<file path="config.mk">
export PLATFORM = ihp-sg13g2
export DESIGN_NAME = spi_rx_flat
export DESIGN_NICKNAME = d
export VERILOG_FILES = /design/src/rtl/spi_rx_if.sv /design/src/rtl/spi_rx.sv /design/src/flat_wrapper.sv
export SDC_FILE = /design/constraint.sdc
export NUM_CORES = 1
export LEC_CHECK = 0
export BUFFER_PORTS_ARGS = -buffer_cell sg13g2_buf_2
export CELL_PAD_IN_SITES_DETAIL_PLACEMENT = 2
export CELL_PAD_IN_SITES_GLOBAL_PLACEMENT = 2
export CORE_MARGIN = 25
export CORE_UTILIZATION = 30
export DETAILED_ROUTE_END_ITERATION = 12
export PLACE_DENSITY_LB_ADDON = 0.3
export SYNTH_ARGS = -nofsm -noshare
export SYNTH_HDL_FRONTEND = slang
export SYNTH_SLANG_ARGS = --single-unit
</file>
<file path="constraint.sdc">
create_clock -name clk -period 4.4 [get_ports clk]
set_clock_uncertainty 0.2 [all_clocks]
set_input_delay 0.22 -clock clk [delete_from_list [all_inputs] [get_ports clk]]
set_output_delay 0.22 -clock clk [all_outputs]
set_load 0.05 [all_outputs]
</file>
<file path="src/rtl/spi_rx_if.sv">
// spi_rx_if: bundles the serial lines coming from spi_tx and the word-level
// valid/ready handshake toward the consumer.
//   spi_cs / spi_clk / spi_data : raw serial lines (cs active low, clk idle low)
//   rx_data / rx_valid / rx_ready : show-ahead FIFO head and pop handshake
//   frame_err / overflow          : one-cycle status pulses
//   busy                          : frame in progress
// The slave modport is the receiver side; the master modport is the environment
// that drives the serial lines and consumes words.
interface spi_rx_if #(
  parameter int DATA_W = 24
);
  logic              spi_cs;
  logic              spi_clk;
  logic              spi_data;
  logic [DATA_W-1:0] rx_data;
  logic              rx_valid;
  logic              rx_ready;
  logic              frame_err;
  logic              overflow;
  logic              busy;

  modport slave (
    input  spi_cs, spi_clk, spi_data, rx_ready,
    output rx_data, rx_valid, frame_err, overflow, busy
  );

  modport master (
    output spi_cs, spi_clk, spi_data, rx_ready,
    input  rx_data, rx_valid, frame_err, overflow, busy
  );
endinterface

</file>
<file path="src/rtl/spi_rx.sv">
// spi_rx: oversampling SPI receiver. Synchronizes cs/clk/data into the clk
// domain, shifts in MSB-first DATA_W-bit words on synchronized spi_clk rising
// edges, and queues completed words in a show-ahead FIFO drained by valid/ready.
// Ports:
//   clk  - single clock, rising edge
//   RST  - synchronous active-high reset
//   bus  - spi_rx_if.slave (serial lines in, word handshake and status out)
module spi_rx #(
  parameter int DATA_W      = 24,
  parameter int FIFO_DEPTH  = 4,
  parameter int SYNC_STAGES = 2
) (
  input  logic     clk,
  input  logic     RST,
  spi_rx_if.slave  bus
);
  localparam int CW = (DATA_W > 1) ? $clog2(DATA_W) : 1;
  localparam int AW = $clog2(FIFO_DEPTH);
  localparam logic [CW-1:0] LAST = CW'(DATA_W - 1);

  typedef enum logic {S_IDLE = 1'b0, S_RECV = 1'b1} state_t;

  // ---------------- synchronizers + edge history ----------------
  logic [SYNC_STAGES-1:0] r_cs_sync, r_clk_sync, r_dat_sync;
  logic                   r_cs_q, r_clk_q;
  logic                   w_cs, w_sclk, w_dat;
  logic                   w_cs_fall, w_cs_rise, w_clk_rise;

  always_ff @(posedge clk) begin
    if (RST) begin
      r_cs_sync  <= '1;
      r_clk_sync <= '0;
      r_dat_sync <= '0;
      r_cs_q     <= 1'b1;
      r_clk_q    <= 1'b0;
    end else begin
      r_cs_sync  <= {r_cs_sync[SYNC_STAGES-2:0],  bus.spi_cs};
      r_clk_sync <= {r_clk_sync[SYNC_STAGES-2:0], bus.spi_clk};
      r_dat_sync <= {r_dat_sync[SYNC_STAGES-2:0], bus.spi_data};
      r_cs_q     <= w_cs;
      r_clk_q    <= w_sclk;
    end
  end

  // Data needs no edge history: it is only sampled on clk edges.
  assign w_cs       = r_cs_sync[SYNC_STAGES-1];
  assign w_sclk     = r_clk_sync[SYNC_STAGES-1];
  assign w_dat      = r_dat_sync[SYNC_STAGES-1];
  assign w_cs_fall  =  r_cs_q & ~w_cs;
  assign w_cs_rise  = ~r_cs_q &  w_cs;
  assign w_clk_rise =  w_sclk & ~r_clk_q;

  // ---------------- frame FSM ----------------
  state_t          r_state, w_state_nxt;
  logic [CW-1:0]   r_cnt;
  logic            w_start, w_shift, w_end, w_ferr_set, w_busy;

  always_ff @(posedge clk) begin
    if (RST) r_state <= S_IDLE;
    else     r_state <= w_state_nxt;
  end

  always_comb begin
    w_state_nxt = r_state;
    case (r_state)
      S_IDLE: if (w_cs_fall) w_state_nxt = S_RECV;
      S_RECV: if (w_cs_rise) w_state_nxt = S_IDLE;
      default: w_state_nxt = S_IDLE;
    endcase
  end

  always_comb begin
    w_start    = (r_state == S_IDLE) && w_cs_fall;
    w_shift    = (r_state == S_RECV) && w_clk_rise;
    w_end      = (r_state == S_RECV) && w_cs_rise;
    w_ferr_set = w_end && (r_cnt != '0);
    // Registered state makes busy drop on the same edge frame_err rises.
    w_busy     = (r_state == S_RECV);
  end

  // ---------------- shift register / bit counter ----------------
  logic [DATA_W-1:0] r_shift, r_wr_data;
  logic              r_wr_req, r_ferr;

  always_ff @(posedge clk) begin
    if (RST) begin
      r_cnt     <= '0;
      r_shift   <= '0;
      r_wr_data <= '0;
      r_wr_req  <= 1'b0;
      r_ferr    <= 1'b0;
    end else begin
      r_wr_req <= 1'b0;
      r_ferr   <= w_ferr_set;
      if (w_start || w_end) begin
        // partial bits of a short frame are simply dropped here
        r_cnt   <= '0;
        r_shift <= '0;
      end else if (w_shift) begin
        r_shift <= {r_shift[DATA_W-2:0], w_dat};
        if (r_cnt == LAST) begin
          r_cnt     <= '0;
          r_wr_req  <= 1'b1;
          r_wr_data <= {r_shift[DATA_W-2:0], w_dat};
        end else begin
          r_cnt <= r_cnt + CW'(1);
        end
      end
    end
  end

  // ---------------- show-ahead FIFO ----------------
  logic [DATA_W-1:0] r_mem [FIFO_DEPTH];
  logic [AW:0]       r_wptr, r_rptr;
  logic              r_ovf;
  logic              w_empty, w_full, w_pop, w_push, w_drop;

  assign w_empty = (r_wptr == r_rptr);
  assign w_full  = (r_wptr[AW] != r_rptr[AW]) && (r_wptr[AW-1:0] == r_rptr[AW-1:0]);
  assign w_pop   = !w_empty && bus.rx_ready;
  // A pop in the same cycle frees the slot the push would otherwise lack.
  assign w_push  = r_wr_req && (!w_full || w_pop);
  assign w_drop  = r_wr_req && w_full && !w_pop;

  always_ff @(posedge clk) begin
    if (RST) begin
      r_wptr <= '0;
      r_rptr <= '0;
      r_ovf  <= 1'b0;
      for (int i = 0; i < FIFO_DEPTH; i++) r_mem[i] <= '0;
    end else begin
      r_ovf <= w_drop;
      if (w_push) begin
        r_mem[r_wptr[AW-1:0]] <= r_wr_data;
        r_wptr                <= r_wptr + 1'b1;
      end
      if (w_pop) r_rptr <= r_rptr + 1'b1;
    end
  end

  assign bus.rx_data   = r_mem[r_rptr[AW-1:0]];
  assign bus.rx_valid  = !w_empty;
  assign bus.frame_err = r_ferr;
  assign bus.overflow  = r_ovf;
  assign bus.busy      = w_busy;
endmodule

</file>
<file path="src/flat_wrapper.sv">
// flat-port wrapper written by rule: the top's interface ports become plain ports
module spi_rx_flat 
#(
  parameter int DATA_W      = 24,
  parameter int FIFO_DEPTH  = 4,
  parameter int SYNC_STAGES = 2
)
  (clk, RST, bus_spi_cs, bus_spi_clk, bus_spi_data, bus_rx_ready, bus_rx_data, bus_rx_valid, bus_frame_err, bus_overflow, bus_busy);
  spi_rx_if #(.DATA_W(DATA_W)) bus_i ();
  input  logic clk;
  input  logic RST;
  input wire logic [$bits(bus_i.spi_cs)-1:0] bus_spi_cs;
  input wire logic [$bits(bus_i.spi_clk)-1:0] bus_spi_clk;
  input wire logic [$bits(bus_i.spi_data)-1:0] bus_spi_data;
  input wire logic [$bits(bus_i.rx_ready)-1:0] bus_rx_ready;
  output wire logic [$bits(bus_i.rx_data)-1:0] bus_rx_data;
  output wire logic [$bits(bus_i.rx_valid)-1:0] bus_rx_valid;
  output wire logic [$bits(bus_i.frame_err)-1:0] bus_frame_err;
  output wire logic [$bits(bus_i.overflow)-1:0] bus_overflow;
  output wire logic [$bits(bus_i.busy)-1:0] bus_busy;
  assign bus_i.spi_cs = bus_spi_cs;
  assign bus_i.spi_clk = bus_spi_clk;
  assign bus_i.spi_data = bus_spi_data;
  assign bus_i.rx_ready = bus_rx_ready;
  assign bus_rx_data = bus_i.rx_data;
  assign bus_rx_valid = bus_i.rx_valid;
  assign bus_frame_err = bus_i.frame_err;
  assign bus_overflow = bus_i.overflow;
  assign bus_busy = bus_i.busy;
  spi_rx #(.DATA_W(DATA_W), .FIFO_DEPTH(FIFO_DEPTH), .SYNC_STAGES(SYNC_STAGES)) u_core (.clk(clk), .RST(RST), .bus(bus_i));
endmodule
</file>
==> flow_metrics.py, run 1 <==
metrics = {
    "clocking": {
        "cts_tree": "built",
        "clock-sinks": 168,
        "cts_setup_buffers": 0,
        "cts_buffers": 49,
        "clk_pin_slew_ns": 0.03,
        "insertion_delay_ns": 0.37,
        "htree_levels": 5,
        "clock_path_buffers": 3,
        "cts-root-buf": "buf_8",
    },
    "worst_setup_path": {
        "reg2reg_from": "u_core.r_wptr[0]",
        "critical_path_required_ns": 4.45,
        "worstPathArrival_ns": 2.40,
        "crit_path_end_kind": "flop",
        "path_class": "flop to flop",
        "cp-startpoint": "u_core.r_wptr[0]",
        "crit_fanout": 8,
        "reg2reg_setup_slack_ns": 2.05,
        "startpoint_type": "flop",
    },
    "detailed_routing": {
        "first_iter_violations": 205,
        "wl_per_cell_um": 26.8,
        "top_layer": "Metal4",
        "routed_wl_um": 26500,
        "wl_metal2_um": 14200,
        "vias": 5305,
        "wl_metal4_um": 118,
        "drc_errors": 0,
        "wl_metal3_um": 12200,
        "final_antenna_net_count": 0,
        "drt-vias-per-instance": 5.35,
        "dr.pass1.iters": 4,
    },
    "floorplan": {
        "die-area_sq_um": 75000,
        "io_pins": 34,
        "die_y_um": 274,
        "start_util": 0.307,
        "rows": 58,
        "tap_cells": 0,
        "core_area_sq_um": 48900,
        "die_w_um": 274,
    },
    "sta": {
        "slew_headroom": 0.789,
        "hold_violations": 0,
        "tightestPinTransition_ns": 0.529,
        "fmax_ghz": 0.426,
        "setup_viol": 0,
        "maxSlewViolCount": 0,
        "fin_setup_tns_ns": 0,
        "fin_crit_sh": 0.533,
        "drv_fanout": 1,
        "fin_ws_ns": 2.05,
        "rsz0062_at_grt": "false",
        "fin_crit_ns": 2.35,
    },
    "synthesis": {
        "ys_seq_area_frac": 0.547,
        "synth_cell_types": 33,
        "syn-cell-area_sq_um": 15000,
        "synthCells": 717,
        "avgSynthCellArea_sq_um": 21.0,
        "yosys-top-cells-count": "168 x dfrbpq_1, 83 x nor2b_1, 78 x mux2_1, 78 x nand2_1",
        "yosys_most_used_dff": "dfrbpq_1",
        "ys.warnings.count": 1,
        "ys_ff_latch": 168,
        "synth_top_area_frac": 0.547,
        "synthMostInstantiatedCell": "dfrbpq_1",
        "synthTopCellsByArea": "dfrbpq_1 55%, mux2_1 9.4%, mux4_1 6.1%, nor2b_1 5.0%, nand2_1 3.8%",
        "yosysTopAreaCell": "dfrbpq_1",
    },
    "final_layout": {
        "synthToLayoutAreaGrowth_pct": 18.9,
        "nets": 991,
        "antenna_cells": 0,
        "drive_gt1_frac": 0.128,
        "utilization": 0.365,
        "fin_area_sq_um": 17900,
    },
    "place": {
        "dp_hpwl_um": 19500,
        "gp_congestion": 0.450,
        "place_area_sq_um": 16200,
        "io_buffers": 33,
        "place_ws_ns": 2.06,
    },
    "power": {
        "power_frac_seq": 0.557,
        "p_int_w": 0.00317,
        "switchingPower_w": 0.000547,
        "powerDensity_nw_per_um2": 208,
        "finalPower_w": 0.00372,
        "p_leak_nw": 2010,
        "p_sw_frac": 0.147,
        "combPwrFrac": 0.014,
        "clkPwrFrac": 0.429,
        "vdd_drop_max_mv": 4.14,
    },
    "grt": {
        "grt_pass1_wl_um": 42200,
        "grt_max_degree": 17,
        "grt.total_usage": 0.0478,
        "globalRouteOverflowTotal": 0,
        "grt_pass1_vias": 6183,
        "antenna_found_initial": 0,
    },
    "status": {
        "violations": "max-fanout violations",
        "status": "finished with violations",
    },
    "job": {
        "maxCapViolations": 0,
    },
    "worst_hold_path": {
        "hp-start": "u_core.r_clk_sync[0]",
        "hold_path_class": "flop to flop",
    },
}
-- final cells by class --
type	count	area (sq um)
Fill cell	3208	31100
Sequential cell	168	8230
Multi-Input combinational cell	457	5780
Clock buffer	49	1500
Tie cell	168	1220
Timing Repair Buffer	110	931
Inverter	31	169
Clock inverter	8	43.5
-- repair_timing --
action / 4_1_cts / 5_1_grt
resized for setup: 0 / 0
hold buffers: 8 / 0
endpoints found under the hold margin: 11 / 0
-- cells in the final DEF (no fill, tap or decap) --
master and n:
a21oi_1 32, a21oi_2 20, and2_1 1, and3_1 1
and4_1 1, buf_1 69, buf_16 16, buf_2 33
buf_8 33, dfrbpq_1 168, dlygate4sd3_1 8, inv_1 39
mux2_1 78, mux4_1 24, nand2_1 78, nand2_2 20
nand2b_1 30, nand3_1 3, nand3b_1 2, nand4_1 1
nor2_1 10, nor2_2 1, nor2b_1 83, nor3_1 2
nor4_1 2, nor4_2 4, o21ai_1 29, or2_1 3
or3_1 2, or4_1 24, tiehi 168, xnor2_1 5
xor2_1 1
-- worst paths after layout --
path,cells past startpoint,end
worst max register to register,7,u_core.r_mem[2][8]
worst min-delay path,1,u_core.r_clk_sync[1]
worst min register to register,1,u_core.r_clk_sync[1]
worst max-delay path,7,u_core.r_mem[2][8]
-- registers in the layout, summed over array words and instances (netlist names), 3 cells and up, named ones only --
register,count
u_core.r_shift,23
u_core.r_cnt,5
u_core.r_rptr,3
u_core.r_wptr,3
u_core.r_mem,96
u_core.r_wr_data,24
-- critical path, cell delays in order, from the launching register on --
cell and delay [ns]:
dfrbpq_1 0.27, xnor2_1 0.13, and4_1 0.17, buf_1 0.19, nor4_2 0.47, buf_1 0.31
buf_1 0.27, mux2_1 0.21
-- metrics by stage --
stage	cells	hold slack (ns)
2_1_floorplan	884	0.0464
3_3_place_gp	926	0.0509
3_5_place_dp	926	0.0533
4_1_cts	991	0.0619
5_1_grt	991	0.0638
6_report	991	0.0596
-- cells by family (layout without fill, tap and decap cells) --
kind of cell / Yosys count / count (layout) / synth area share
xor gates and xnor gates: 6 / 6 / 0.00579
other: 1 / 168 / 0.000483
muxes: 102 / 102 / 0.155
AOI/OAI and AO/OA: 81 / 81 / 0.0561
DFF: 168 / 168 / 0.547
buffers and inverters: 91 / 198 / 0.0676
and+or+nand+nor: 268 / 268 / 0.168
-- metal layers --
layer   vias up  track usage
Metal5        -            0
Metal3       17       0.0813
Metal1     2967            -
Metal4        0            0
Metal2     2321        0.113
-- power groups by stage --
| stage | combinational, W | sequential [W] | clock [W] |
|---|---|---|---|
| floorplan | 0.0000351 | 0.00209 | 0 |
| global placement | 0.0000469 | 0.00209 | 0 |
| detailed placement | 0.0000472 | 0.00209 | 0 |
| CTS | 0.0000514 | 0.00207 | 0.00163 |
| global route | 0.0000617 | 0.00207 | 0.00169 |
| finish | 0.0000528 | 0.00207 | 0.00159 |
(Power assumes the default switching activity.)
==> inputs of run 2 (changes only) <==
Settings changed: ABC_AREA from default to 1.
Clock period 4.4 ns to 2.37 ns, I/O delays scaled along.
==> flow_metrics.py, run 2 <==
metrics = {
    "detailed_routing": {
        "routed_wl_um": 30600,
        "dr.pass1.iters": 4,
        "wl_per_cell_um": 25.8,
        "first_iter_violations": 219,
        "final_antenna_net_count": 0,
        "wl_metal3_um": 14000,
        "vias": 6496,
        "drc_errors": 0,
        "drt-vias-per-instance": 5.48,
        "wl_metal2_um": 16600,
        "top_layer": "Metal4",
        "wl_metal4_um": 23,
    },
    "worst_hold_path": {
        "hp-start": "u_core.r_clk_sync[0]",
        "hold_path_class": "flop to flop",
        "hold_path_depth": 1,
    },
    "status": {
        "violations": "max-fanout violations",
        "status": "finished with violations",
    },
    "synthesis": {
        "syn-cell-area_sq_um": 15100,
        "avgSynthCellArea_sq_um": 16.7,
        "synth_cell_types": 26,
        "synthTopCellsByArea": "dfrbpq_1 55%, nand2_1 9.7%, nand3_1 6.2%, a21oi_1 4.8%, nand2b_1 4.3%",
        "synthCells": 899,
        "ys_ff_latch": 168,
        "synth_top_area_frac": 0.547,
        "yosys_most_used_dff": "dfrbpq_1",
        "yosysTopAreaCell": "dfrbpq_1",
        "synthMostInstantiatedCell": "nand2_1",
        "ys_seq_area_frac": 0.547,
        "ys.warnings.count": 1,
        "yosys-top-cells-count": "201 x nand2_1, 168 x dfrbpq_1, 103 x nand3_1",
    },
    "place": {
        "gp_congestion": 0.462,
        "place_area_sq_um": 16200,
        "dp_hpwl_um": 23500,
        "io_buffers": 33,
    },
    "final_layout": {
        "layout_common_cells": "201 x nand2_1, 168 x dfrbpq_1, 168 x tiehi, 103 x nand3_1, 93 x buf_1",
        "synthToLayoutAreaGrowth_pct": 18.4,
        "nets": 1186,
        "antenna_cells": 0,
        "max_flop_register": "u_core.r_mem",
        "reg.largest.list": "u_core.r_mem: 96 flops, u_core.r_wr_data: 24 flops, u_core.r_shift: 23 flops",
        "fin_area_sq_um": 17800,
        "largest_reg_flops": 96,
        "fillers": 3334,
        "final_common_cell": "nand2_1",
        "drive_gt1_frac": 0.0961,
    },
    "grt": {
        "grt_pass1_vias": 7313,
        "antenna_found_initial": 0,
        "grt.total_usage": 0.0547,
        "grt_max_degree": 17,
        "grt_pass1_wl_um": 49000,
        "globalRouteOverflowTotal": 0,
    },
    "floorplan": {
        "io_pins": 34,
        "rows": 58,
        "tap_cells": 0,
        "start_util": 0.308,
        "core_area_sq_um": 48900,
        "die-area_sq_um": 75100,
        "die_w_um": 274,
        "die_y_um": 274,
    },
    "clocking": {
        "htree_levels": 5,
        "cts_buffers": 49,
        "cts-root-buf": "buf_8",
        "clock_path_buffers": 3,
        "clock-sinks": 168,
        "cts_tree": "built",
        "insertion_delay_ns": 0.38,
        "cts_resized": 0,
        "clk_pin_slew_ns": 0.03,
    },
    "sta": {
        "drv_fanout": 1,
        "fmax_ghz": 0.495,
        "maxSlewViolCount": 0,
        "fin_setup_tns_ns": 0,
        "hold_violations": 0,
        "rsz0062_at_grt": "false",
        "tightestPinTransition_ns": 0.439,
        "fin_crit_sh": 0.853,
        "setup_viol": 0,
        "holdWs_ns": 0.0590,
        "slew_headroom": 0.825,
        "fin_crit_ns": 2.02,
    },
    "power": {
        "clkPwrFrac": 0.431,
        "p_int_w": 0.00587,
        "p_leak_nw": 2000,
        "powerDensity_nw_per_um2": 388,
        "vdd_drop_max_mv": 10.1,
        "combPwrFrac": 0.014,
        "p_sw_frac": 0.151,
        "switchingPower_w": 0.00105,
        "finalPower_w": 0.00692,
        "power_frac_seq": 0.555,
    },
    "worst_setup_path": {
        "worstRegToRegCells": 7,
        "worstPathArrival_ns": 1.70,
        "critical_path_required_ns": 2.05,
        "crit_path_end_kind": "output pin",
        "reg2reg_from": "u_core.bus.busy",
        "path_class": "flop to output pin",
        "crit_fanout": 8,
        "regToRegEndpoint": "u_core.r_wr_data[16]",
        "startpoint_type": "flop",
        "endpoint": "bus_rx_data[7]",
        "reg2reg_setup_slack_ns": 0.67,
    },
    "job": {
        "maxCapViolations": 0,
    },
}
-- run 2: worst min path at each step --
stage | to | slack [ns]
finish | u_core.r_clk_sync[1] | 0.06
global route | u_core.r_cs_sync[0] | 0.05
CTS | u_core.r_cs_sync[0] | 0.04
detailed placement | u_core.r_clk_sync[1] | 0.05
global placement | u_core.r_clk_sync[1] | 0.05
floorplan | u_core.r_clk_sync[0] | 0.009
-- run 2: layout make-up --
type,instances,area (sq um),area share
Sequential cell,168,8230,0.462
Multi-Input combinational cell,637,5590,0.314
Clock buffer,49,1500,0.0844
Tie cell,168,1220,0.0684
Timing Repair Buffer,136,1120,0.0629
Inverter,20,118,0.00661
Clock inverter,8,43.5,0.00244
-- run 2: through the flow --
stage,setup WS [ns],cells,utilization
detailed placement,0.651,1122,0.330
global route,0.177,1186,0.364
floorplan,1.01,1066,-
CTS,0.287,1186,0.364
finish,0.348,1186,0.364
global placement,0.681,1122,0.330
-- run 2: kinds of logic after synthesis --
logic type                Yosys count  share of synthesized area
buffers and inverters              93                     0.0815
AOI/OAI and AO/OA                 103                     0.0649
other                               1                   0.000482
and+or+nand+nor                   523                      0.296
DFF                               168                      0.547
xor gates and xnor gates           11                     0.0106
-- run 2: what timing repair did --
item	4_1_cts	5_1_grt
hold buffers	7	0
hold endpoints to repair	19	0
setup buffers	0	0
-- run 2: layer usage --
| layer | up-vias | global-route usage |
|---|---|---|
| Metal3 | 12 | 0.0913 |
| Metal5 | - | 0 |
| Metal2 | 2958 | 0.131 |
| Metal1 | 3526 | - |
| Metal4 | 0 | 0 |
-- run 2: power groups by stage --
| stage | logic (W) | clock network (W) | registers (W) |
|---|---|---|---|
| floorplan | 0.0000667 | 0 | 0.00388 |
| global placement | 0.0000890 | 0 | 0.00388 |
| detailed placement | 0.0000900 | 0 | 0.00388 |
| CTS | 0.0000970 | 0.00304 | 0.00384 |
| global route | 0.000116 | 0.00318 | 0.00384 |
| finish | 0.000100 | 0.00298 | 0.00384 |
-- run 2: critical path, cell delays in order, from the launching register on --
cell and delay (ns):
dfrbpq_1 0.18, buf_1 0.16, buf_1 0.24, buf_1 0.24, buf_1 0.17, a21oi_1 0.09
a22oi_1 0.09, buf_2 0.16
==> inputs of run 3 (changes only) <==
Settings changed: REMOVE_ABC_BUFFERS from default to 1.
==> flow_metrics.py, run 3 (same netlist as run 2, synthesis figures left out) <==
metrics = {
    "clocking": {
        "cts_setup_buffers": 0,
        "clk_pin_slew_ns": 0.03,
        "cts_hold_buf": 6,
        "clock_path_buffers": 3,
        "cts-root-buf": "buf_8",
        "cts_resized": 0,
        "cts_tree": "built",
        "htree_levels": 5,
        "clock-sinks": 168,
        "cts_buffers": 49,
        "insertion_delay_ns": 0.37,
    },
    "final_layout": {
        "layout.cells.non_filler": 1193,
        "final_common_cell": "nand2_1",
        "reg.largest.list": "u_core.r_mem: 96 flops, u_core.r_wr_data: 24 flops, u_core.r_shift: 23 flops",
        "fillers": 3360,
        "max_flop_register": "u_core.r_mem",
        "drive_gt1_frac": 0.0972,
        "antenna_cells": 0,
        "largest_reg_flops": 96,
        "layout_common_cells": "201 x nand2_1, 168 x dfrbpq_1, 168 x tiehi, 103 x nand3_1, 99 x buf_1",
        "synthToLayoutAreaGrowth_pct": 18.7,
        "nets": 1193,
    },
    "worst_setup_path": {
        "reg2reg_setup_slack_ns": 0.65,
        "startpoint_type": "flop",
        "crit_path_end_kind": "output pin",
        "path_class": "flop to output pin",
        "reg2reg_from": "u_core.r_wptr[1]",
        "regToRegEndpoint": "u_core.r_mem[3][4]",
        "endpoint": "bus_rx_data[7]",
        "critical_path_required_ns": 2.05,
        "worstPathArrival_ns": 1.63,
        "crit_fanout": 8,
        "worstRegToRegCells": 6,
    },
    "detailed_routing": {
        "routed_wl_um": 32300,
        "dr.pass1.iters": 4,
        "wl_per_cell_um": 27.0,
        "final_antenna_net_count": 0,
        "first_iter_violations": 273,
        "drt-vias-per-instance": 5.39,
        "vias": 6434,
        "drc_errors": 0,
    },
    "floorplan": {
        "die-area_sq_um": 75100,
        "tap_cells": 0,
        "rows": 58,
        "start_util": 0.308,
        "core_area_sq_um": 48900,
        "io_pins": 34,
        "die_w_um": 274,
        "die_y_um": 274,
    },
    "power": {
        "finalPower_w": 0.00693,
        "p_leak_nw": 1990,
        "power_frac_seq": 0.554,
        "switchingPower_w": 0.00105,
        "p_int_w": 0.00587,
        "powerDensity_nw_per_um2": 388,
        "clkPwrFrac": 0.431,
        "p_sw_frac": 0.152,
        "combPwrFrac": 0.015,
        "vdd_drop_max_mv": 9.50,
    },
    "sta": {
        "tightestPinTransition_ns": 0.530,
        "fmax_ghz": 0.512,
        "fin_crit_sh": 0.824,
        "drv_fanout": 1,
        "rsz0062_at_grt": "false",
        "hold_violations": 0,
        "maxSlewViolCount": 0,
        "setup_viol": 0,
        "fin_crit_ns": 1.95,
        "fin_setup_tns_ns": 0,
        "slew_headroom": 0.788,
    },
    "grt": {
        "grt_max_degree": 17,
        "grt.total_usage": 0.0577,
        "antenna_found_initial": 0,
        "grt_pass1_vias": 7444,
        "grt_pass1_wl_um": 51500,
        "globalRouteOverflowTotal": 0,
    },
    "status": {
        "violations": "max-fanout violations",
        "status": "finished with violations",
    },
    "place": {
        "gp_congestion": 0.446,
        "io_buffers": 33,
        "dp.cells": 1130,
        "dp_hpwl_um": 24300,
    },
    "worst_hold_path": {
        "hold_path_class": "flop to flop",
    },
    "job": {
        "maxCapViolations": 0,
    },
}
## run 3: power by group through the flow
stage | Clock (W) | Sequential (W) | Combinational (W)
finish | 0.00299 | 0.00384 | 0.000102
global route | 0.00315 | 0.00384 | 0.000119
CTS | 0.00303 | 0.00384 | 0.0000990
detailed placement | 0 | 0.00388 | 0.0000929
global placement | 0 | 0.00388 | 0.0000919
floorplan | 0 | 0.00388 | 0.0000505
## run 3: stage by stage
stage | hold WS (ns) | area, sq um | setup WS, ns | utilization
floorplan | -0.0288 | 15200 | 0.368 | -
global route | 0.0562 | 17900 | 0.224 | 0.365
detailed placement | 0.0546 | 16200 | 0.634 | 0.332
CTS | 0.0402 | 17900 | 0.373 | 0.365
global placement | 0.0482 | 16200 | 0.674 | 0.332
finish | 0.0601 | 17900 | 0.418 | 0.365
## run 3: worst min-delay path by stage
stage / startpoint / endpoint / cells past startpoint
final: u_core.r_clk_sync[0] / u_core.r_clk_sync[1] / 1
after global routing: bus_spi_cs / u_core.r_cs_sync[0] / 3
after CTS: bus_spi_cs / u_core.r_cs_sync[0] / 3
after detailed placement: u_core.r_clk_sync[0] / u_core.r_clk_sync[1] / 1
after global placement: u_core.r_dat_sync[0] / u_core.r_dat_sync[1] / 1
after floorplan: RST / u_core.r_rptr[2] / 1
## run 3: final cells by class
cell class,count,area (sq um),area share
clock buffer,49,1500,0.0841
clock inverter,8,43.5,0.00244
inverter,20,118,0.00660
multi-input combinational,637,5590,0.313
sequential,168,8230,0.460
tie,168,1220,0.0682
timing repair buffer,143,1170,0.0653
## run 3: metal layers
layer	track usage	wire length (um)
Metal4	0	60
Metal3	0.0914	13800
Metal5	0	0
Metal2	0.145	18400
## run 3: critical path, cell delays in order (launching register included)
cell,delay (ns)
dfrbpq_1,0.24
buf_1,0.22
buf_1,0.21
buf_1,0.21
a21oi_1,0.11
a22oi_1,0.10
buf_2,0.17
